This design was run with modified .lib files in place of the original ASAP7 PDK's. Gate delays, capacitances and power were changed (see the excerpt below), so these are not the results of the original ASAP7. The PDK's .lef, .gds and wire RC files are unchanged.

[config.mk]
export PLATFORM = asap7
export DESIGN_NAME = fetch_queue
export DESIGN_NICKNAME = d
export VERILOG_FILES = /design/src/rtl/fetch_queue.sv
export SDC_FILE = /design/constraint.sdc
export NUM_CORES = 1
export LEC_CHECK = 0
export ABC_AREA = 0
export BC_NLDM_LIB_FILES = /design/modified/asap7sc7p5t_AO_RVT_FF_nldm_211120.lib /design/modified/asap7sc7p5t_INVBUF_RVT_FF_nldm_220122.lib /design/modified/asap7sc7p5t_OA_RVT_FF_nldm_211120.lib /design/modified/asap7sc7p5t_SIMPLE_RVT_FF_nldm_211120.lib /design/modified/asap7sc7p5t_SEQ_RVT_FF_nldm_220123.lib
export BUFFER_PORTS_ARGS = -buffer_cell BUFx2_ASAP7_75t_R
export CAP_MARGIN = 20
export CELL_PAD_IN_SITES_DETAIL_PLACEMENT = 0
export CELL_PAD_IN_SITES_GLOBAL_PLACEMENT = 2
export CORE_ASPECT_RATIO = 2
export CORE_MARGIN = 1.2
export CORE_UTILIZATION = 35
export CORNER = BC
export CTS_CLUSTER_SIZE = 24
export DETAILED_ROUTE_END_ITERATION = 7
export GPL_TIMING_DRIVEN = 0
export PLACE_DENSITY = 0.83
export SYNTH_ARGS = -nofsm -noshare
export SYNTH_HDL_FRONTEND = slang
export SYNTH_SLANG_ARGS = --single-unit
[constraint.sdc]
# times in ps, capacitances in fF
create_clock -name clk -period 490 [get_ports clk]
set_clock_uncertainty 20 [all_clocks]
set_input_delay 73.5 -clock clk [delete_from_list [all_inputs] [get_ports clk]]
set_output_delay 73.5 -clock clk [all_outputs]
set_load 2 [all_outputs]
[src/rtl/fetch_queue.sv]
// ---------------------------------------------------------------------------
// fetch_queue
//
// Instruction-fetch front end with a small prefetch buffer. It walks the
// program counter sequentially and keeps one word request outstanding on
// the memory side. Responses are stored as {pc, instr} pairs in a circular
// buffer and handed to decode through a valid/ready handshake. A branch
// redirect flushes the buffer and restarts fetch at a new address. If the
// redirect arrives while a request is in flight, that request's response is
// thrown away.
//
// Optional build macro:
//   FETCH_QUEUE_BYPASS_EN - When the queue is empty and decode is ready, a
//                           memory response is forwarded combinationally to
//                           out_* in the same cycle as mem_ack. The response
//                           is not stored in the buffer. Without the macro
//                           there is no combinational path from mem_* to
//                           out_*.
//
// Parameters:
//   XLEN     - address/data width
//   DEPTH    - number of buffer entries (power of two, >= 2)
//   RESET_PC - first fetch address after reset
//   PC_STEP  - byte increment between sequential fetches
//
// Ports:
//   clk          in   rising-edge clock
//   rst_n        in   asynchronous active-low reset
//   mem_req      out  fetch request, held until mem_ack
//   mem_addr     out  fetch address, stable while mem_req=1
//   mem_ack      in   response strobe, mem_rdata valid this cycle
//   mem_rdata    in   fetched instruction word
//   redirect     in   flush the buffer and restart fetch
//   redirect_pc  in   restart address (bits [1:0] ignored)
//   out_valid    out  head entry valid
//   out_ready    in   decode accepts the head entry
//   out_pc       out  head entry PC
//   out_instr    out  head entry instruction
// ---------------------------------------------------------------------------
module fetch_queue #(
   parameter int              XLEN     = 32,
   parameter int              DEPTH    = 4,
   parameter logic [XLEN-1:0] RESET_PC = '0,
   parameter int              PC_STEP  = 4
) (
   input  logic            clk,
   input  logic            rst_n,
   output logic            mem_req,
   output logic [XLEN-1:0] mem_addr,
   input  logic            mem_ack,
   input  logic [XLEN-1:0] mem_rdata,
   input  logic            redirect,
   input  logic [XLEN-1:0] redirect_pc,
   output logic            out_valid,
   input  logic            out_ready,
   output logic [XLEN-1:0] out_pc,
   output logic [XLEN-1:0] out_instr
);

   localparam int PW = $clog2(DEPTH);
   localparam int CW = PW + 1;

   typedef enum logic [1:0] {
      ST_IDLE,
      ST_WAIT,
      ST_DISCARD
   } state_t;

   // ------------------------------------------------------------------
   // State
   // ------------------------------------------------------------------
   state_t            state_q,    state_d;
   logic [CW-1:0]     count_q,    count_d;
   logic [PW-1:0]     rd_ptr_q,   rd_ptr_d;
   logic [PW-1:0]     wr_ptr_q,   wr_ptr_d;
   logic              mem_req_q,  mem_req_d;
   logic [XLEN-1:0]   mem_addr_q, mem_addr_d;
   logic [XLEN-1:0]   fetch_pc_q, fetch_pc_d;

   logic [XLEN-1:0]   pc_mem_q    [DEPTH];
   logic [XLEN-1:0]   instr_mem_q [DEPTH];

   // ------------------------------------------------------------------
   // Handshake decode
   // ------------------------------------------------------------------
   logic            head_valid;
   logic            pop;
   logic            ack_ok;
   logic            bypass;
   logic            push;
   logic [CW-1:0]   count_nr;
   logic            space;
   logic [XLEN-1:0] redirect_pc_al;
   logic [XLEN-1:0] next_addr;

   assign head_valid = (count_q != '0);

   // A redirect flushes the buffer, so nothing may leave it that cycle.
   assign pop    = head_valid & out_ready & ~redirect;

   // Response for a live request (not one that is being discarded).
   assign ack_ok = (state_q == ST_WAIT) & mem_ack & ~redirect;

`ifdef FETCH_QUEUE_BYPASS_EN
   // An empty buffer with decode ready: forward the response directly
   // instead of storing it and presenting it a cycle later.
   assign bypass = ack_ok & ~head_valid & out_ready;
`else
   assign bypass = 1'b0;
`endif

   assign push = ack_ok & ~bypass;

   // Occupancy after this cycle's pop/push. It decides whether a
   // back-to-back request can go out without overrunning the buffer.
   assign count_nr = count_q - CW'(pop) + CW'(push);
   assign space    = (count_nr < CW'(DEPTH));

   assign redirect_pc_al = redirect_pc & ~XLEN'(3);
   assign next_addr      = mem_addr_q + XLEN'(PC_STEP);

   // ------------------------------------------------------------------
   // Next-state logic
   // ------------------------------------------------------------------
   always_comb begin
      state_d    = state_q;
      count_d    = count_q;
      rd_ptr_d   = rd_ptr_q;
      wr_ptr_d   = wr_ptr_q;
      mem_req_d  = mem_req_q;
      mem_addr_d = mem_addr_q;
      fetch_pc_d = fetch_pc_q;

      if (redirect) begin
         count_d    = '0;
         rd_ptr_d   = '0;
         wr_ptr_d   = '0;
         fetch_pc_d = redirect_pc_al;
         unique case (state_q)
            ST_IDLE: state_d = ST_IDLE;
            ST_WAIT: begin
               if (mem_ack) begin
                  state_d   = ST_IDLE;
                  mem_req_d = 1'b0;
               end else begin
                  // The request must stay stable until it is acked, so
                  // keep it up and drop its response later.
                  state_d = ST_DISCARD;
               end
            end
            ST_DISCARD: begin
               if (mem_ack) begin
                  state_d   = ST_IDLE;
                  mem_req_d = 1'b0;
               end
            end
            default: begin
               state_d   = ST_IDLE;
               mem_req_d = 1'b0;
            end
         endcase
      end else begin
         count_d  = count_nr;
         rd_ptr_d = rd_ptr_q + PW'(pop);
         wr_ptr_d = wr_ptr_q + PW'(push);
         unique case (state_q)
            ST_IDLE: begin
               if (count_q < CW'(DEPTH)) begin
                  state_d    = ST_WAIT;
                  mem_req_d  = 1'b1;
                  mem_addr_d = fetch_pc_q;
               end
            end
            ST_WAIT: begin
               if (mem_ack) begin
                  fetch_pc_d = next_addr;
                  if (space) begin
                     mem_addr_d = next_addr;
                  end else begin
                     state_d   = ST_IDLE;
                     mem_req_d = 1'b0;
                  end
               end
            end
            ST_DISCARD: begin
               if (mem_ack) begin
                  state_d   = ST_IDLE;
                  mem_req_d = 1'b0;
               end
            end
            default: begin
               state_d   = ST_IDLE;
               mem_req_d = 1'b0;
            end
         endcase
      end
   end

   // ------------------------------------------------------------------
   // Control registers
   // ------------------------------------------------------------------
   always_ff @(posedge clk or negedge rst_n) begin
      if (!rst_n) begin
         state_q    <= ST_IDLE;
         count_q    <= '0;
         rd_ptr_q   <= '0;
         wr_ptr_q   <= '0;
         mem_req_q  <= 1'b0;
         mem_addr_q <= RESET_PC;
         fetch_pc_q <= RESET_PC;
      end else begin
         state_q    <= state_d;
         count_q    <= count_d;
         rd_ptr_q   <= rd_ptr_d;
         wr_ptr_q   <= wr_ptr_d;
         mem_req_q  <= mem_req_d;
         mem_addr_q <= mem_addr_d;
         fetch_pc_q <= fetch_pc_d;
      end
   end

   // ------------------------------------------------------------------
   // Entry storage. It is cleared on reset so out_pc/out_instr read as
   // zero until the first entry lands.
   // ------------------------------------------------------------------
   always_ff @(posedge clk or negedge rst_n) begin
      if (!rst_n) begin
         for (int i = 0; i < DEPTH; i++) begin
            pc_mem_q[i]    <= '0;
            instr_mem_q[i] <= '0;
         end
      end else if (push) begin
         pc_mem_q[wr_ptr_q]    <= mem_addr_q;
         instr_mem_q[wr_ptr_q] <= mem_rdata;
      end
   end

   // ------------------------------------------------------------------
   // Outputs
   // ------------------------------------------------------------------
   assign mem_req   = mem_req_q;
   assign mem_addr  = mem_addr_q;
   assign out_valid = head_valid | bypass;
   assign out_pc    = bypass ? mem_addr_q : pc_mem_q[rd_ptr_q];
   assign out_instr = bypass ? mem_rdata  : instr_mem_q[rd_ptr_q];

endmodule

[asap7_excerpts/config.mk]
# From asap7/config.mk (excerpt)
# The design's config.mk overrides what is set with ?=.
export DONT_USE_CELLS          = *x1p*_ASAP7* *xp*_ASAP7*
export DONT_USE_CELLS          += SDF* ICG*
export MIN_ROUTING_LAYER       ?= M2
export MIN_CLK_ROUTING_LAYER   ?= M4
export MAX_ROUTING_LAYER       ?= M7
[asap7_excerpts/tech.lef]
# From asap7/lef/asap7_tech_1x_201209.lef (excerpt)
LAYER M1
  TYPE ROUTING ;
  DIRECTION VERTICAL ;
  PITCH 0.036 ;
  WIDTH 0.018 ;
END M1
LAYER M2
  TYPE ROUTING ;
  DIRECTION HORIZONTAL ;
  WIDTH 0.018 ;
  PITCH 0.045 0.036 ;
END M2
LAYER M3
  TYPE ROUTING ;
  DIRECTION VERTICAL ;
  PITCH 0.036 ;
  WIDTH 0.018 ;
END M3
LAYER M4
  TYPE ROUTING ;
  DIRECTION HORIZONTAL ;
  PITCH 0.048 ;
  WIDTH 0.024 ;
END M4
LAYER M5
  TYPE ROUTING ;
  DIRECTION VERTICAL ;
  PITCH 0.048 ;
  WIDTH 0.024 ;
END M5
LAYER M6
  TYPE ROUTING ;
  DIRECTION HORIZONTAL ;
  PITCH 0.064 ;
  WIDTH 0.032 ;
END M6
LAYER M7
  TYPE ROUTING ;
  DIRECTION VERTICAL ;
  PITCH 0.064 ;
  WIDTH 0.032 ;
  TYPE ROUTING ;
  DIRECTION VERTICAL ;
END M7
# From asap7/lef/asap7sc7p5t_28_R_1x_220121a.lef (excerpt)
SITE asap7sc7p5t
  CLASS CORE ;
  SIZE 0.054 BY 0.270 ;
END asap7sc7p5t
[asap7_excerpts/setRC.tcl]
# From asap7/setRC.tcl (excerpt)
# kohm/um and fF/um, for estimates until the routed wires are extracted.
set_layer_rc -layer M2 -resistance 4.62311E-02 -capacitance 1.84542E-01
set_layer_rc -layer M3 -resistance 3.63251E-02 -capacitance 1.53955E-01
set_layer_rc -layer M4 -resistance 2.03083E-02 -capacitance 1.89434E-01
set_layer_rc -layer M5 -resistance 1.93005E-02 -capacitance 1.71593E-01
set_layer_rc -layer M6 -resistance 1.18619E-02 -capacitance 1.76146E-01
set_layer_rc -layer M7 -resistance 1.25311E-02 -capacitance 1.47030E-01
set_wire_rc -signal -resistance 3.23151E-02 -capacitance 1.73323E-01
set_wire_rc -clock -resistance 5.13971E-02 -capacitance 1.44549E-01
[asap7_excerpts/modified/cells.lib]
/* modified .lib (not the original values) */
/* Excerpt of the modified library that the flow read. It holds, for a selection of cell families,
   the type with the most instances after synthesis (run 1). It also covers part of the worst setup
   path after layout (run 1). Some of that path's arcs have their delay table, with only the index
   points near the path's slews and loads. Of an arc's conditions, only those that set its delay on
   the path are kept. Further tables are examples, with their first few index points only. Units and
   nominal conditions, the same in each file, are given once. Everything else is left out. */
/* /design/modified/asap7sc7p5t_AO_RVT_FF_nldm_211120.lib (modified) */
library (asap7sc7p5t_AO_RVT_FF_nldm_211120) {
  delay_model : table_lookup;
  capacitive_load_unit (1,ff);
  leakage_power_unit : "1pW";
  time_unit : "1ps";
  voltage_unit : "1V";
  nom_voltage : 0.77;
  lu_table_template (delay_template_7x7_x1) {
    variable_1 : input_net_transition;
    variable_2 : total_output_net_capacitance;
  }
  power_lut_template (power_template_7x7_x1) {
    variable_1 : input_transition_time;
    variable_2 : total_output_net_capacitance;
  }
  cell (AO21x1_ASAP7_75t_R) {
    area : 0.08748;
    leakage_power () {
      value : 72.1733;
    }
    pin (Y) {
      direction : output;
      function : "(A1 * A2) + (B)";
      max_capacitance : 46.08;
      internal_power () {
        related_pin : "B";
        when : "(!A1 * !A2)";
        rise_power (power_template_7x7_x1) {
          index_1 ("5, 10, 20");
          index_2 ("0.72, 1.44, 2.88");
          values ( \
            "0.133282, 0.139553, 0.14499", \
            "0.126883, 0.132042, 0.13767", \
            "0.123136, 0.127813, 0.133756" \
          );
        }
      }
    }
    pin (A1) {
      direction : input;
      capacitance : 0.911412;
    }
    pin (A2) {
      direction : input;
      capacitance : 0.932234;
    }
    pin (B) {
      direction : input;
      capacitance : 0.932661;
    }
  }
  cell (AOI22x1_ASAP7_75t_R) {
    area : 0.1458;
    pin (Y) {
      direction : output;
      function : "(!A1 * !B1) + (!A1 * !B2) + (!A2 * !B1) + (!A2 * !B2)";
      max_capacitance : 46.08;
      timing () {
        related_pin : "B2";
        timing_sense : negative_unate;
        timing_type : combinational;
        when : "(!A1 * A2 * B1)";
        cell_rise (delay_template_7x7_x1) {
          index_1 ("20, 40, 80");
          index_2 ("0.72, 1.44, 2.88");
          values ( \
            "11.5026, 13.6953, 17.6378", \
            "14.194, 16.7241, 21.3139", \
            "17.961, 21.2043, 26.7563" \
          );
        }
      }
    }
    pin (A1) {
      direction : input;
      capacitance : 1.7624;
    }
    pin (A2) {
      direction : input;
      capacitance : 1.96239;
    }
    pin (B1) {
      direction : input;
      capacitance : 1.62169;
    }
    pin (B2) {
      direction : input;
      capacitance : 1.83538;
    }
  }
}
/* /design/modified/asap7sc7p5t_INVBUF_RVT_FF_nldm_220122.lib (modified) */
library (asap7sc7p5t_INVBUF_RVT_FF_nldm_211120) {
  lu_table_template (delay_template_7x7_x1) {
    variable_1 : input_net_transition;
    variable_2 : total_output_net_capacitance;
  }
  cell (BUFx2_ASAP7_75t_R) {
    area : 0.0729;
    leakage_power () {
      value : 93.0671;
    }
    pin (Y) {
      direction : output;
      function : "A";
      max_capacitance : 92.16;
      timing () {
        related_pin : "A";
        timing_sense : positive_unate;
        timing_type : combinational;
        cell_rise (delay_template_7x7_x1) {
          index_1 ("5, 10, 20");
          index_2 ("2.88, 5.76");
          values ( \
            "18.3264, 23.2887", \
            "20.1851, 25.1505", \
            "23.4742, 28.427" \
          );
        }
      }
    }
    pin (A) {
      direction : input;
      capacitance : 0.796318;
    }
  }
  cell (INVx1_ASAP7_75t_R) {
    area : 0.04374;
    leakage_power () {
      value : 31.6377;
    }
    pin (Y) {
      direction : output;
      function : "!A";
      max_capacitance : 46.08;
      timing () {
        related_pin : "A";
        timing_sense : negative_unate;
        timing_type : combinational;
        cell_rise (delay_template_7x7_x1) {
          index_1 ("5, 10");
          index_2 ("0.72, 1.44");
          values ( \
            "5.45694, 7.53187", \
            "7.00985, 9.29875" \
          );
        }
      }
    }
    pin (A) {
      direction : input;
      capacitance : 0.875156;
    }
  }
}
/* /design/modified/asap7sc7p5t_OA_RVT_FF_nldm_211120.lib (modified) */
library (asap7sc7p5t_OA_RVT_FF_nldm_211120) {
  lu_table_template (delay_template_7x7_x1) {
    variable_1 : input_net_transition;
    variable_2 : total_output_net_capacitance;
  }
  cell (OA211x2_ASAP7_75t_R) {
    area : 0.11664;
    pin (Y) {
      direction : output;
      function : "(A1 * B * C) + (A2 * B * C)";
      max_capacitance : 92.16;
      timing () {
        related_pin : "B";
        timing_sense : positive_unate;
        timing_type : combinational;
        when : "(A1 * A2 * C)";
        cell_fall (delay_template_7x7_x1) {
          index_1 ("20, 40, 80");
          index_2 ("1.44, 2.88");
          values ( \
            "52.0854, 57.0385", \
            "64.0568, 68.9543", \
            "83.7349, 89.0105" \
          );
        }
      }
    }
    pin (A1) {
      direction : input;
      capacitance : 0.584459;
    }
    pin (A2) {
      direction : input;
      capacitance : 0.616053;
    }
    pin (B) {
      direction : input;
      capacitance : 0.471978;
    }
    pin (C) {
      direction : input;
      capacitance : 0.483042;
    }
  }
  cell (OA21x2_ASAP7_75t_R) {
    area : 0.10206;
    leakage_power () {
      value : 162.198;
    }
    pin (Y) {
      direction : output;
      function : "(A1 * B) + (A2 * B)";
      max_capacitance : 92.16;
    }
    pin (A1) {
      direction : input;
      capacitance : 0.667826;
    }
    pin (A2) {
      direction : input;
      capacitance : 0.700369;
    }
    pin (B) {
      direction : input;
      capacitance : 0.687227;
    }
  }
}
/* /design/modified/asap7sc7p5t_SIMPLE_RVT_FF_nldm_211120.lib (modified) */
library (asap7sc7p5t_SIMPLE_RVT_FF_nldm_250407) {
  lu_table_template (delay_template_7x7) {
    variable_1 : input_net_transition;
    variable_2 : total_output_net_capacitance;
  }
  power_lut_template (power_template_7x7) {
    variable_1 : input_transition_time;
    variable_2 : total_output_net_capacitance;
  }
  cell (AND2x2_ASAP7_75t_R) {
    area : 0.08748;
    cell_leakage_power : 88.6478;
    leakage_power () {
      value : 88.6478;
    }
    pin (Y) {
      direction : output;
      function : "(A * B)";
      max_capacitance : 92.16;
    }
    pin (A) {
      direction : input;
      capacitance : 0.62208;
    }
    pin (B) {
      direction : input;
      capacitance : 0.634712;
    }
  }
  cell (AND3x2_ASAP7_75t_R) {
    area : 0.10206;
    pin (Y) {
      direction : output;
      function : "(A * B * C)";
      max_capacitance : 92.16;
      timing () {
        related_pin : "A";
        timing_sense : positive_unate;
        timing_type : combinational;
        cell_rise (delay_template_7x7) {
          index_1 ("20, 40");
          index_2 ("2.88, 5.76, 11.52");
          values ( \
            "27.3115, 32.2564, 40.858", \
            "31.881, 36.9245, 45.5941" \
          );
        }
      }
    }
    pin (A) {
      direction : input;
      capacitance : 0.719539;
    }
    pin (B) {
      direction : input;
      capacitance : 0.673569;
    }
    pin (C) {
      direction : input;
      capacitance : 0.71007;
    }
  }
  cell (FAx1_ASAP7_75t_R) {
    area : 0.20412;
    cell_leakage_power : 145.43;
    leakage_power () {
      value : 145.43;
    }
    pin (CON) {
      direction : output;
      function : "(!A * !B) + (!A * !CI) + (!B * !CI)";
      max_capacitance : 46.08;
      timing () {
        related_pin : "CI";
        timing_sense : negative_unate;
        timing_type : combinational;
        when : "(!A * B)";
        cell_rise (delay_template_7x7) {
          index_1 ("10, 20, 40");
          index_2 ("0.72, 1.44, 2.88");
          values ( \
            "16.8372, 21.2525, 29.8694", \
            "20.3195, 24.715, 33.3409", \
            "26.0325, 31.3774, 40.5163" \
          );
        }
      }
    }
    pin (SN) {
      direction : output;
      function : "(A * B * !CI) + (A * !B * CI) + (!A * B * CI) + (!A * !B * !CI)";
      max_capacitance : 46.08;
    }
    pin (A) {
      direction : input;
      capacitance : 2.18631;
    }
    pin (B) {
      direction : input;
      capacitance : 2.39892;
    }
    pin (CI) {
      direction : input;
      capacitance : 1.76688;
    }
  }
  cell (NAND2x1_ASAP7_75t_R) {
    area : 0.08748;
    cell_leakage_power : 105.883;
    leakage_power () {
      value : 105.883;
    }
    pin (Y) {
      direction : output;
      function : "(!A) + (!B)";
      max_capacitance : 46.08;
      timing () {
        related_pin : "A";
        timing_sense : negative_unate;
        timing_type : combinational;
        cell_rise (delay_template_7x7) {
          index_1 ("5, 10");
          index_2 ("0.72, 1.44, 2.88");
          values ( \
            "8.06514, 10.1475, 14.1953", \
            "9.76974, 11.8645, 15.9399" \
          );
        }
      }
      internal_power () {
        related_pin : "B";
        rise_power (power_template_7x7) {
          index_1 ("5, 10, 20");
          index_2 ("0.72, 1.44");
          values ( \
            "0.271942, 0.29732", \
            "0.248027, 0.270045", \
            "0.239572, 0.252744" \
          );
        }
      }
    }
    pin (A) {
      direction : input;
      capacitance : 1.5861;
    }
    pin (B) {
      direction : input;
      capacitance : 1.58841;
    }
  }
  cell (NOR2x1_ASAP7_75t_R) {
    area : 0.08748;
    cell_leakage_power : 70.1855;
    leakage_power () {
      value : 70.1855;
    }
    pin (Y) {
      direction : output;
      function : "(!A * !B)";
      max_capacitance : 46.08;
      timing () {
        related_pin : "A";
        timing_sense : negative_unate;
        timing_type : combinational;
        cell_rise (delay_template_7x7) {
          index_1 ("5, 10, 20");
          index_2 ("0.72, 1.44");
          values ( \
            "9.6102, 12.2858", \
            "11.3364, 14.0974", \
            "13.5603, 16.8522" \
          );
        }
      }
    }
    pin (A) {
      direction : input;
      capacitance : 1.547;
    }
    pin (B) {
      direction : input;
      capacitance : 1.56795;
    }
  }
  cell (OR3x1_ASAP7_75t_R) {
    area : 0.08748;
    cell_leakage_power : 86.64;
    leakage_power () {
      value : 86.64;
    }
    pin (Y) {
      direction : output;
      function : "(A) + (B) + (C)";
      max_capacitance : 46.08;
      timing () {
        related_pin : "B";
        timing_sense : positive_unate;
        timing_type : combinational;
        cell_rise (delay_template_7x7) {
          index_1 ("10, 20, 40, 80");
          index_2 ("0.72, 1.44");
          values ( \
            "10.9806, 12.8968", \
            "12.9598, 14.9123", \
            "15.4978, 17.4446", \
            "18.5653, 20.5786" \
          );
        }
      }
    }
    pin (A) {
      direction : input;
      capacitance : 0.653695;
    }
    pin (B) {
      direction : input;
      capacitance : 0.613187;
    }
    pin (C) {
      direction : input;
      capacitance : 0.646268;
    }
  }
  cell (TIEHIx1_ASAP7_75t_R) {
    area : 0.04374;
    cell_leakage_power : 1.19349;
    leakage_power () {
      value : 1.19349;
    }
    pin (H) {
      direction : output;
      function : "1";
    }
  }
  cell (XNOR2x2_ASAP7_75t_R) {
    area : 0.16038;
    cell_leakage_power : 231.548;
    leakage_power () {
      value : 231.548;
    }
    pin (Y) {
      direction : output;
      function : "(A * B) + (!A * !B)";
      max_capacitance : 92.16;
      timing () {
        related_pin : "A";
        timing_sense : non_unate;
        timing_type : combinational;
        cell_rise (delay_template_7x7) {
          index_1 ("20, 40, 80");
          index_2 ("5.76, 11.52");
          values ( \
            "40.2458, 50.5367", \
            "44.1138, 54.4116", \
            "49.6961, 59.9934" \
          );
        }
      }
    }
    pin (A) {
      direction : input;
      capacitance : 1.2554;
    }
    pin (B) {
      direction : input;
      capacitance : 1.17663;
    }
  }
}
/* /design/modified/asap7sc7p5t_SEQ_RVT_FF_nldm_220123.lib (modified) */
library (asap7sc7p5t_SEQ_RVT_FF_nldm_220123) {
  lu_table_template (delay_template_7x7) {
    variable_1 : input_net_transition;
    variable_2 : total_output_net_capacitance;
  }
  power_lut_template (passive_power_template_7x1) {
    variable_1 : input_transition_time;
  }
  cell (DFFASRHQNx1_ASAP7_75t_R) {
    area : 0.37908;
    leakage_power () {
      value : 287.913;
    }
    pin (QN) {
      direction : output;
      function : "IQN";
      max_capacitance : 46.08;
      timing () {
        related_pin : "CLK";
        timing_sense : non_unate;
        timing_type : rising_edge;
        cell_rise (delay_template_7x7) {
          index_1 ("20, 40, 80");
          index_2 ("0.72, 1.44");
          values ( \
            "68.7486, 74.6644", \
            "75.3292, 81.222", \
            "83.9008, 89.8226" \
          );
        }
      }
    }
    pin (CLK) {
      direction : input;
      capacitance : 0.744665;
      internal_power () {
        when : "(!D * !RESETN * !SETN * !QN)";
        rise_power (passive_power_template_7x1) {
          index_1 ("5, 10, 20");
          values ( \
            "0.62886, 0.619761, 0.610947" \
          );
        }
      }
    }
    pin (D) {
      direction : input;
      capacitance : 0.922675;
    }
    pin (RESETN) {
      direction : input;
      capacitance : 1.18831;
    }
    pin (SETN) {
      direction : input;
      capacitance : 1.7234;
    }
    ff (IQN,IQNN) {
      clear : "!SETN";
      clocked_on : "CLK";
      next_state : "!D";
      preset : "!RESETN";
    }
  }
}
The following results are with the modified .lib, not the original.
## Word level (Yosys, flattened, before mapping)

Cells that the tools add are included.

| operators by class | value |
|---|---|
| add/subtract/negate cells | 5 |
| equality and inequality tests | 9 |
| mux-type cells | 35 |
| $lt $le $gt $ge | 5 |
| reductions and logical operators | 11 |
| bitwise logic cells | 7 |

Operators with widths:

| cell | count |
|---|---|
| $mux W32 | 11 |
| $bwmux W128 | 2 |
| $bmux W32 S2 | 2 |
| $demux W32 S2 | 1 |
| $pmux W32 S2 | 1 |
| $add A32 B3 Y32 const B | 1 |
| $mux W2 | 8 |
| $ne A3 B3 Y1 const B | 3 |
| $ne A2 B2 Y1 const B | 4 |
| $ge A3 B3 Y1 const B | 2 |
| $lt A3 B3 Y1 const B | 2 |
| $not A2 Y3 | 2 |
| $pmux W2 S3 | 1 |
| $reduce_bool A2 Y1 | 3 |
| $mux W1 | 5 |
| $reduce_and A5 Y1 | 1 |
| $add A2 B1 Y2 | 2 |
| $and A1 B1 Y1 | 4 |
| $pmux W2 S2 | 1 |
| $reduce_and A4 Y1 | 1 |
| $add A3 B1 Y3 | 1 |
| $lt A3 B1 Y1 const B | 1 |
| $mux W3 | 1 |
| $pmux W1 S3 | 1 |
| other kinds (11) | 11 |

| word-level totals | value |
|---|---|
| bits of input ports | 69 |
| register bits after elaboration | 330 |
| output and inout bits | 98 |
| word-level logic and storage cells | 87 |

## Logic depth before layout (Yosys ltp)

Gate-level depths: netlist (run 1).

| logic depth | value |
|---|---|
| word-level depth | 10 |
| mapped depth | 13 |
| gate-level depth less buffers | 9 |

## Least setup slack after synthesis (run 1)

No wires, ideal clock.

| timing | value |
|---|---|
| path type | flip-flop to flip-flop |
| start point | register count_q[2] |
| end point | register mem_addr_q[14] (netlist: mem_addr[14]) |
| data arrival time | 437.4 ps |
| required time | 441.7 ps |
| stages on the path, launching flop included | 12 |
| clock period less this slack | 485.7 ps |
| setup time | 28.3 ps |
| setup slack | 4.3 ps |
| path buffers | 2 |
| cells stage by stage | DFFASRHQNx1 NAND3x1 NAND2x1 OR3x1 BUFx2 AOI21x1 FAx1 XNOR2x2 OAI21x1 BUFx2 OA211x2 AOI22x1 |

| on the way | value |
|---|---|
| cells in the longest elaborated chain, start to end | 8 |
| elaborated cells between the ends (all ways) | 10 |
| classes of those cells | add/sub: 2; order compare: 2; eq/ne: 2; bitwise: 2; reduce/logical: 2 |

Ends and longest elaborated chain:

| what | line | source |
|---|---|---|
| start: declaration | 73 | `logic [CW-1:0] count_q, count_d;` |
| start signal: assignment | 213 | `count_q <= count_d;` |
| $reduce_bool A3 Y1 | 96 | `assign head_valid = (count_q != '0);` |
| named net out_valid | 54 | `output logic out_valid,` |
| $and A1 B1 Y1 (2 in series) | 99 | `assign pop = head_valid & out_ready & ~redirect;` |
| $sub A3 B1 Y3 | 116 | `assign count_nr = count_q - CW'(pop) + CW'(push);` |
| $add A3 B1 Y3 | 116 |  |
| $lt A3 B3 Y1 | 117 | `assign space = (count_nr < CW'(DEPTH));` |
| $ne A2 B2 Y1 (no source line) | -- |  |
| $reduce_and A5 Y1 (no source line) | -- |  |
| end signal: assignment | 217 | `mem_addr_q <= mem_addr_d;` |
| end: declaration | 77 | `logic [XLEN-1:0] mem_addr_q, mem_addr_d;` |

The timed path passes the listed nets, and every way through them passes these cells.
A chain may end at the register's enable or synchronous reset.

## Worst setup path in the final report (run 1)

| timing | value |
|---|---|
| start point | register state_q[1] |
| end point | register mem_addr_q[21] (netlist: mem_addr[21]) |

| on the way | value |
|---|---|
| cells in the longest elaborated chain, start to end | 7 |
| elaborated cells between the ends (all ways) | 12 |
| classes of those cells | add/sub: 1; order compare: 1; eq/ne: 4; mux: 1; bitwise: 2; reduce/logical: 3 |

Ends and longest elaborated chain:

| what | line | source |
|---|---|---|
| start: declaration | 72 | `state_t state_q, state_d;` |
| start signal: assignment | 212 | `state_q <= state_d;` |
| $eq A2 B1 Y1 | 102, 166 |  |
| $and A1 B1 Y1 (2 in series) | 102 | `assign ack_ok = (state_q == ST_WAIT) & mem_ack & ~redirect;` |
| $add A3 B1 Y3 | 116 |  |
| $lt A3 B3 Y1 | 117 |  |
| $ne A2 B2 Y1 (no source line) | -- |  |
| $reduce_and A5 Y1 (no source line) | -- |  |

Parallel ways exist; a longest one is shown, timed or not.

## Cells and area after synthesis (run 1), for the excerpt's cell types

Cells by type:

| library cell | count | area of all instances (um^2) |
|---|---|---|
| DFFASRHQNx1 | 330 | 125.096 |
| AO21x1 | 273 | 23.882 |
| NAND2x1 | 208 | 18.196 |
| INVx1 | 190 | 8.311 |
| OA21x2 | 155 | 15.819 |
| NOR2x1 | 138 | 12.072 |
| BUFx2 | 107 | 7.800 |
| OA211x2 | 83 | 9.681 |
| AND2x2 | 73 | 6.386 |
| OR3x1 | 31 | 2.712 |
| XNOR2x2 | 22 | 3.528 |
| AOI22x1 | 5 | 0.729 |
| FAx1 | 1 | 0.204 |
| TIEHIx1 | 1 | 0.044 |
| types not in the excerpt (28) | 194 | 23.882 |
| total | 1,811 | 258.343 |

## Cell delays on the worst setup path of the routed design (run 1)

Loads are pin plus wire capacitance. Wire resistance can move a delay away from a plain table lookup.

| start of the path | value |
|---|---|
| path type | flip-flop to flip-flop |
| clock arrival at the launching flip-flop | 90.4 ps |

Arc by arc:

| library cell | timing arc | edges | input wire delay (ps) | input slew (ps) | load capacitance (fF) | cell delay (ps) | arrival at the output (ps) |
|---|---|---|---|---|---|---|---|
| DFFASRHQNx1 | CLK -> QN | rise -> rise | 0.0 | 23.1 | 1.00 | 72.1 | 162.4 |
| BUFx3 | A -> Y | rise -> rise | 0.1 | 25.2 | 5.15 | 24.9 | 187.4 |
| BUFx3 | A -> Y | rise -> rise | 0.5 | 17.2 | 10.77 | 28.4 | 216.3 |
| AND3x2 | A -> Y | rise -> rise | 0.9 | 31.8 | 7.76 | 37.4 | 254.5 |
| OR3x1 | B -> Y | rise -> rise | 0.7 | 31.5 | 0.82 | 14.7 | 269.9 |
| BUFx2 | A -> Y | rise -> rise | 0.0 | 7.7 | 4.40 | 21.8 | 291.8 |
| AOI21x1 | A1 -> Y | rise -> fall | 0.3 | 20.0 | 1.95 | 12.6 | 304.7 |
| FAx1 | CI -> CON | fall -> rise | 0.2 | 15.7 | 1.38 | 22.8 | 327.7 |
| XNOR2x2 | A -> Y | rise -> rise | 0.1 | 35.7 | 6.16 | 43.7 | 371.5 |
| OAI21x1 | A1 -> Y | rise -> fall | 0.6 | 31.1 | 1.89 | 20.1 | 392.2 |
| BUFx6f | A -> Y | fall -> fall | 0.1 | 29.8 | 9.56 | 25.9 | 418.2 |
| BUFx3 | A -> Y | fall -> fall | 2.8 | 18.1 | 10.89 | 28.1 | 449.0 |
| OA211x2 | B -> Y | fall -> fall | 4.7 | 31.6 | 1.94 | 60.7 | 514.4 |
| AOI22x1 | B2 -> Y | fall -> rise | 0.2 | 21.7 | 1.04 | 12.7 | 527.3 |

| end of the path | value |
|---|---|
| data arrival time | 527.4 ps |
| required time | 533.7 ps |
| setup slack | 6.4 ps |

The following results are with the modified .lib, not the original.
==> results by group, run 1 <==
STA
  • Worst setup slack after layout: 6.353 ps
  • Hold Violations, Final: 0
  • Worst rel slew slack: 0.2154
  • Least-Margin Pin Slew: 251.1 ps
  • Fmax: 2.068 GHz
  • Count of pins over their slew limit: 0
  • Final setup viols: 0
  • Worst hold slack: 4.501 ps
  • Setup TNS: 0 ps
  • Final min period: 483.6 ps
  • Final period utilization: 0.9870
  • RSZ-0062 raised after global routing: true

Logic synthesis
  • Post-synth top area cell: DFFASRHQNx1
  • Sequential-to-total area share from yosys stat: 0.4842
  • Synth area leaders: DFFASRHQNx1 (48%), AO21x1 (9.2%), NAND2x1 (7.0%)
  • Count of different cell masters after synthesis: 42
  • Cell area after synthesis: 258.3 um^2
  • Most common library cells after synthesis: DFFASRHQNx1 (330), AO21x1 (273), NAND2x1 (208)
  • Async SR Flop Fraction: 1.000
  • Syn_area_per_cell: 0.1427 um^2
  • Yosys warning count: 1
  • Ys flop type: DFFASRHQNx1
  • Synth top area share: 0.4842
  • Syn Inst Count: 1811
  • Synth Register Bits: 330
  • Most instantiated library cell after synthesis: DFFASRHQNx1

Drt
  • DR vias/cell: 6.962
  • Final ANT Viol Nets: 0
  • Routed vias: 19669
  • Residual DRC: 0
  • Violation count after the first detailed-route iteration: 322
  • Routed wire length: 7428 um
  • Drt wl/cell: 2.629 um
  • Pre-antenna DRT Iters: 6

Finish
  • Final-layout fill cell count: 3773
  • Final nets: 2612
  • Area growth, synth to finish: 22.50%
  • Post-layout util: 0.4349
  • Register area: 125.1 um^2
  • Ant diodes: 0
  • Share of layout cells above drive strength 1: 0.3692
  • Multi-input logic area: 112.4 um^2

Floorplan
  • Die Y: 40.82 um
  • Row cnt: 141
  • Die width: 21.61 um
  • Die area: 882.1 um^2
  • Io pins: 167
  • Placeable core area: 727.7 um^2
  • Starting Density: 0.3550

Critical path
  • Max FO, Critical Path: 10
  • Startpoint types: register
  • Worst r2r src: state_q[1]$_DFFE_PN0P_
  • Reg-to-reg slack, setup: 6 ps
  • CP Capture Type: register
  • Crit Path Class: register to register
  • Crit path required time: 534 ps
  • Critical path arrival: 527 ps
  • R2r worst-path depth: 13
  • Crit Reg-Reg Endpoint: mem_addr[21]$_DFFE_PN0P_

Hold path
  • Hold Path Sink: fetch_pc_q[11]$_DFFE_PN0P_
  • Hold Path Class: input pin to register
  • Hold Path Depth: 4
  • Min-delay src: redirect_pc[11]

Clocking
  • Clk buf depth: 3
  • CTS Buf Count: 17
  • Clock sinks: 330
  • Root buf cell: BUFx8
  • H-tree levels: 1
  • TritonCTS clock tree: done
  • Clock latency on the worst-skew pair: 91 ps
  • Clock Pin Slew Worst Setup and Hold Paths: 25 ps

GRT
  • Largest net degree at the start of global routing: 69
  • Grt ovf: 0
  • First-pass GRT wire length: 10950 um
  • All-Layer GR Usage: 0.1002
  • Vias in the first global route: 18549

Status
  • Status: complete, no violations

Placed design
  • HPWL after DPL: 5573 um
  • Pre-CTS WS: -48.16 ps
  • Port Buffer Count: 163
  • Routability cong.: 0.5739

Pwr
  • Power per Cell Area: 21350 mW/mm^2
  • Leak: 0.2073 uW
  • Worst VDD drop: 5.309 mV

Flow run
  • Maxcap violations: 0
-- area by class of cell --
cell class              count  area share
plain buffers             155     0.03957
clock buffers              19     0.01645
clock inverters             1   0.0002304
inverters                 192     0.02667
multi-input cells        1132      0.3551
flip-flops and latches    330      0.3953
well taps                 282     0.02598
tie cells                 330     0.04561
repair buffers            384     0.09514
-- cell families (layout without fill, tap and decap cells) --
logic type / count (synthesis) / in the layout / share of synthesized area
compound gates: 592 / 592 / 0.2391
simple gates: 514 / 514 / 0.1794
buf+inv: 348 / 751 / 0.08070
flops: 330 / 330 / 0.4842
xor+xnor: 25 / 25 / 0.01563
fa+ha+maj: 1 / 1 / 0.0007901
other cells: 1 / 330 / 0.0001693
-- power by group --
group,internal [uW],total [uW],switching [uW],leakage (uW)
sequential,2480,2760,279,0.0582
combinational,1640,3040,1400,0.144
clock,494,953,459,0.00556
total,4620,6760,2140,0.207
-- routing by layer --
layer	GRT usage	wire (um)	vias up
M7	0	0	-
M2	0.1929	2368	11346
M3	0.2431	4238	1044
M1	-	-	7122
M4	0.01558	516	157
M5	0.02789	304	0
M6	0	0	0
-- critical path, cell delays in order, from the launching register on --
cell and delay, ps:
DFFASRHQNx1 72, BUFx3 25, BUFx3 28, AND3x2 37, OR3x1 15, BUFx2 22, AOI21x1 13, FAx1 23
XNOR2x2 44, OAI21x1 20, BUFx6f 26, BUFx3 28, OA211x2 61, AOI22x1 13
-- stage by stage --
step | total power (uW) | instances | cell area (um^2)
4_1_cts | 6771 | 2823 | 316.2
3_5_place_dp | 5713 | 2590 | 295.1
6_report | 6758 | 2825 | 316.5
5_1_grt | 6919 | 2825 | 316.5
3_3_place_gp | 5752 | 2585 | 292.8
2_1_floorplan | 4942 | 2140 | 272.7
-- cells in the final DEF (no fill, tap or decap), types with 19 or more instances in the layout --
master,instances
AND2x2,73
AO21x1,273
BUFx2,463
BUFx3,60
DFFASRHQNx1,330
INVx1,190
NAND2x1,208
NOR2x1,138
OA211x2,83
OA21x2,155
OAI22x1,19
OR3x1,31
TIEHIx1,330
XNOR2x2,22
-- timing repair --
| item | CTS | global route |
|---|---|---|
| gates resized for setup | 7 | 7 |
| pin swaps | 1 | 0 |
| endpoints found under the setup margin | 86 | 64 |
| endpoints found under the hold margin | 242 | 1 |
| setup buffers | 8 | 1 |
| cloned | 1 | 0 |
| hold buffers | 205 | 1 |
-- flip-flops by register name (all words and copies together), names as in the netlist --
register	count
count_q	3
wr_ptr_q	2
fetch_pc_q	32
state_q	2
rd_ptr_q	2
mem_addr	32
mem_req	1
pc_mem_q	128
instr_mem_q	128
-- worst max-delay path by stage --
| stage | startpoint | endpoint | slack [ps] |
|---|---|---|---|
| after detailed placement | redirect | mem_addr[9]$_DFFE_PN0P_ | -48 |
| after global routing | rd_ptr_q[1]$_DFF_PN0_ | out_instr[10] | -10 |
| after global placement | rst_n | instr_mem_q[8]$_DFFE_PN0P_ | -330 |
| after CTS | rd_ptr_q[1]$_DFF_PN0_ | out_pc[13] | 4 |
| final | state_q[1]$_DFFE_PN0P_ | mem_addr[21]$_DFFE_PN0P_ | 6 |
| after floorplan | count_q[2]$_DFF_PN0_ | mem_addr[14]$_DFFE_PN0P_ | 4 |
Note: power is estimated with default switching activity, not from simulation.
==> inputs of run 2 (changes only) <==
--- a/config.mk
+++ b/config.mk
@@ -6,6 +6,7 @@
 export NUM_CORES = 1
 export LEC_CHECK = 0
 export ABC_AREA = 0
+export ABC_CLOCK_PERIOD_IN_PS = 490
 export BC_NLDM_LIB_FILES = /design/modified/asap7sc7p5t_AO_RVT_FF_nldm_211120.lib /design/modified/asap7sc7p5t_INVBUF_RVT_FF_nldm_220122.lib /design/modified/asap7sc7p5t_OA_RVT_FF_nldm_211120.lib /design/modified/asap7sc7p5t_SIMPLE_RVT_FF_nldm_211120.lib /design/modified/asap7sc7p5t_SEQ_RVT_FF_nldm_220123.lib
 export BUFFER_PORTS_ARGS = -buffer_cell BUFx2_ASAP7_75t_R
 export CAP_MARGIN = 20
@@ -15,6 +16,7 @@
 export CORE_MARGIN = 1.2
 export CORE_UTILIZATION = 35
 export CORNER = BC
+export CTS_BUF_LIST = BUFx4_ASAP7_75t_R BUFx8_ASAP7_75t_R BUFx16f_ASAP7_75t_R
 export CTS_CLUSTER_SIZE = 24
 export DETAILED_ROUTE_END_ITERATION = 7
 export GPL_TIMING_DRIVEN = 0
The following results are with the modified .lib, not the original.
==> run 2 against run 1 <==
Global-route usage stayed put. First-iteration DRC count is 7.1% higher. Critical path type unchanged. Clock-buffer cell count stayed put. Worst setup slack better by 0.081 ps. Register-to-register slack hardly changed.
==> results by group, run 2 (synthesis results as in run 1) <==
Pwr
  • Total Power: 6768 uW
  • Worst VDD drop: 5.313 mV
  • Leak: 0.2074 uW
  • Power per Cell Area: 21380 mW/mm^2

Floorplan
  • Die Y: 40.82 um
  • Io pins: 167
  • Die width: 21.61 um
  • Starting Density: 0.3550
  • Die area: 882.1 um^2
  • Row cnt: 141
  • Placeable core area: 727.7 um^2

Hold path
  • Hold Path Depth: 4
  • Hold Path Class: input pin to register

Finish
  • Commonest non-fill, non-tap cells in the layout: BUFx2 (462), DFFASRHQNx1 (330), TIEHIx1 (330)
  • Most common cell after layout, fill and taps aside: BUFx2
  • Share of layout cells above drive strength 1: 0.3692
  • Area growth, synth to finish: 22.54%
  • Largest registers: instr_mem_q x128, pc_mem_q x128
  • Final-layout fill cell count: 3772
  • Post-layout util: 0.4350
  • Final nets: 2612
  • Ant diodes: 0

Clocking
  • H-tree levels: 1
  • Clock latency on the worst-skew pair: 91 ps
  • CTS Buf Count: 17
  • TritonCTS clock tree: done
  • Root buf cell: BUFx8
  • Clk buf depth: 3
  • Clock sinks: 330
  • Clock Pin Slew Worst Setup and Hold Paths: 25 ps

Drt
  • Final ANT Viol Nets: 0
  • Drt wl/cell: 2.627 um
  • Violation count after the first detailed-route iteration: 345
  • Routed vias: 19623
  • Routed wire length: 7420 um
  • Pre-antenna DRT Iters: 6
  • DR vias/cell: 6.946
  • Residual DRC: 0

Placed design
  • Pre-CTS WS: -48.16 ps
  • Port Buffer Count: 163
  • HPWL after DPL: 5573 um
  • Routability cong.: 0.5739

STA
  • Worst hold slack: 4.619 ps
  • Final setup viols: 0
  • Final min period: 483.6 ps
  • Worst rel slew slack: 0.2310
  • Final period utilization: 0.9869
  • Count of pins over their slew limit: 0
  • Worst setup slack after layout: 6.434 ps
  • RSZ-0062 raised after global routing: true
  • Least-Margin Pin Slew: 246.1 ps
  • Setup TNS: 0 ps
  • Fmax: 2.068 GHz
  • Hold Violations, Final: 0

Critical path
  • CP Capture Type: register
  • Worst path most repeated cell: BUFx3
  • Slowest CP cell: DFFASRHQNx1
  • R2r worst-path depth: 13
  • Buf+Inv Stages, Crit Path: 5
  • Slowest stage delay, CP: 72 ps
  • Critical path arrival: 527 ps
  • Crit. path cell count: 13
  • CP top delay family: buffers and inverters
  • Max FO, Critical Path: 10
  • Crit path required time: 534 ps
  • Startpoint types: register
  • Critical path, cell by cell: BUFx3 > BUFx3 > AND3x2 > OR3x1 > BUFx2 > AOI21x1 > FAx1 > XNOR2x2 > OAI21x1 > BUFx6f > BUFx3 > OA211x2 > AOI22x1
  • Crit Path Class: register to register

Flow run
  • Maxcap violations: 0

GRT
  • First-pass GRT wire length: 10950 um
  • Vias in the first global route: 18549
  • Largest net degree at the start of global routing: 69
  • All-Layer GR Usage: 0.1002
  • Grt ovf: 0

Status
  • Status: complete, no violations
[run 2: cell count changes in the layout (fill, tap and decap cells not counted)]
cell,previous run,this run
BUFx4,0,1
BUFx4f,10,9
BUFx8,4,5
BUFx2,463,462
[run 2: layout make-up]
class	count	area (um^2)	area share
clock inverters	1	0.07290	0.0002303
well taps	282	8.223	0.02598
plain buffers	155	12.52	0.03956
flip-flops and latches	330	125.1	0.3952
repair buffers	384	30.11	0.09511
inverters	192	8.442	0.02667
clock buffers	19	5.293	0.01672
multi-input cells	1132	112.4	0.3550
tie cells	330	14.43	0.04560
[run 2: worst min-delay path: stages]
cell	delay, ps
BUFx2	13
BUFx2	16
BUFx2	16
AO222x2	21
[run 2: repair_timing]
item / in CTS / in global routing
gates cloned: 1 / 0
hold buffers: 205 / 1
pin swaps: 1 / 0
setup buffers: 8 / 1
endpoints found under the setup margin: 86 / 64
hold endpoints to repair: 242 / 1
resized for setup: 7 / 7
[run 2: through the flow]
step / instances / cell area, um^2
CTS: 2823 / 316.3
global route: 2825 / 316.6
finish: 2825 / 316.6
detailed placement: 2590 / 295.1
global placement: 2585 / 292.8
floorplan: 2140 / 272.7
[run 2: path summary, 6_finish.rpt]
| check | startpoint | end | slack (ps) |
|---|---|---|---|
| setup reg to reg | state_q[1]$_DFFE_PN0P_ | mem_addr[21]$_DFFE_PN0P_ | 6 |
| hold / removal | redirect_pc[11] | fetch_pc_q[11]$_DFFE_PN0P_ | 5 |
| min in group asynchronous | rst_n | instr_mem_q[90]$_DFFE_PN0P_ | 8 |
| max in group asynchronous | rst_n | instr_mem_q[72]$_DFFE_PN0P_ | 116 |
| hold reg to reg | mem_req$_DFFE_PN0P_ | mem_req$_DFFE_PN0P_ | 51 |
| setup / recovery | state_q[1]$_DFFE_PN0P_ | mem_addr[21]$_DFFE_PN0P_ | 6 |
[run 2: where the power goes]
group	switching (uW)	internal [uW]	total [uW]
sequential	279	2480	2760
combinational	1400	1640	3040
clock	458	505	963
total	2140	4630	6770
[run 2: per-layer routing]
metal | track usage | vias up | wire length (um)
M6 | 0 | 0 | 0
M5 | 0.02789 | 0 | 304
M2 | 0.1929 | 11302 | 2358
M3 | 0.2431 | 1042 | 4239
M1 | - | 7122 | -
M4 | 0.01558 | 157 | 518
M7 | 0 | - | 0
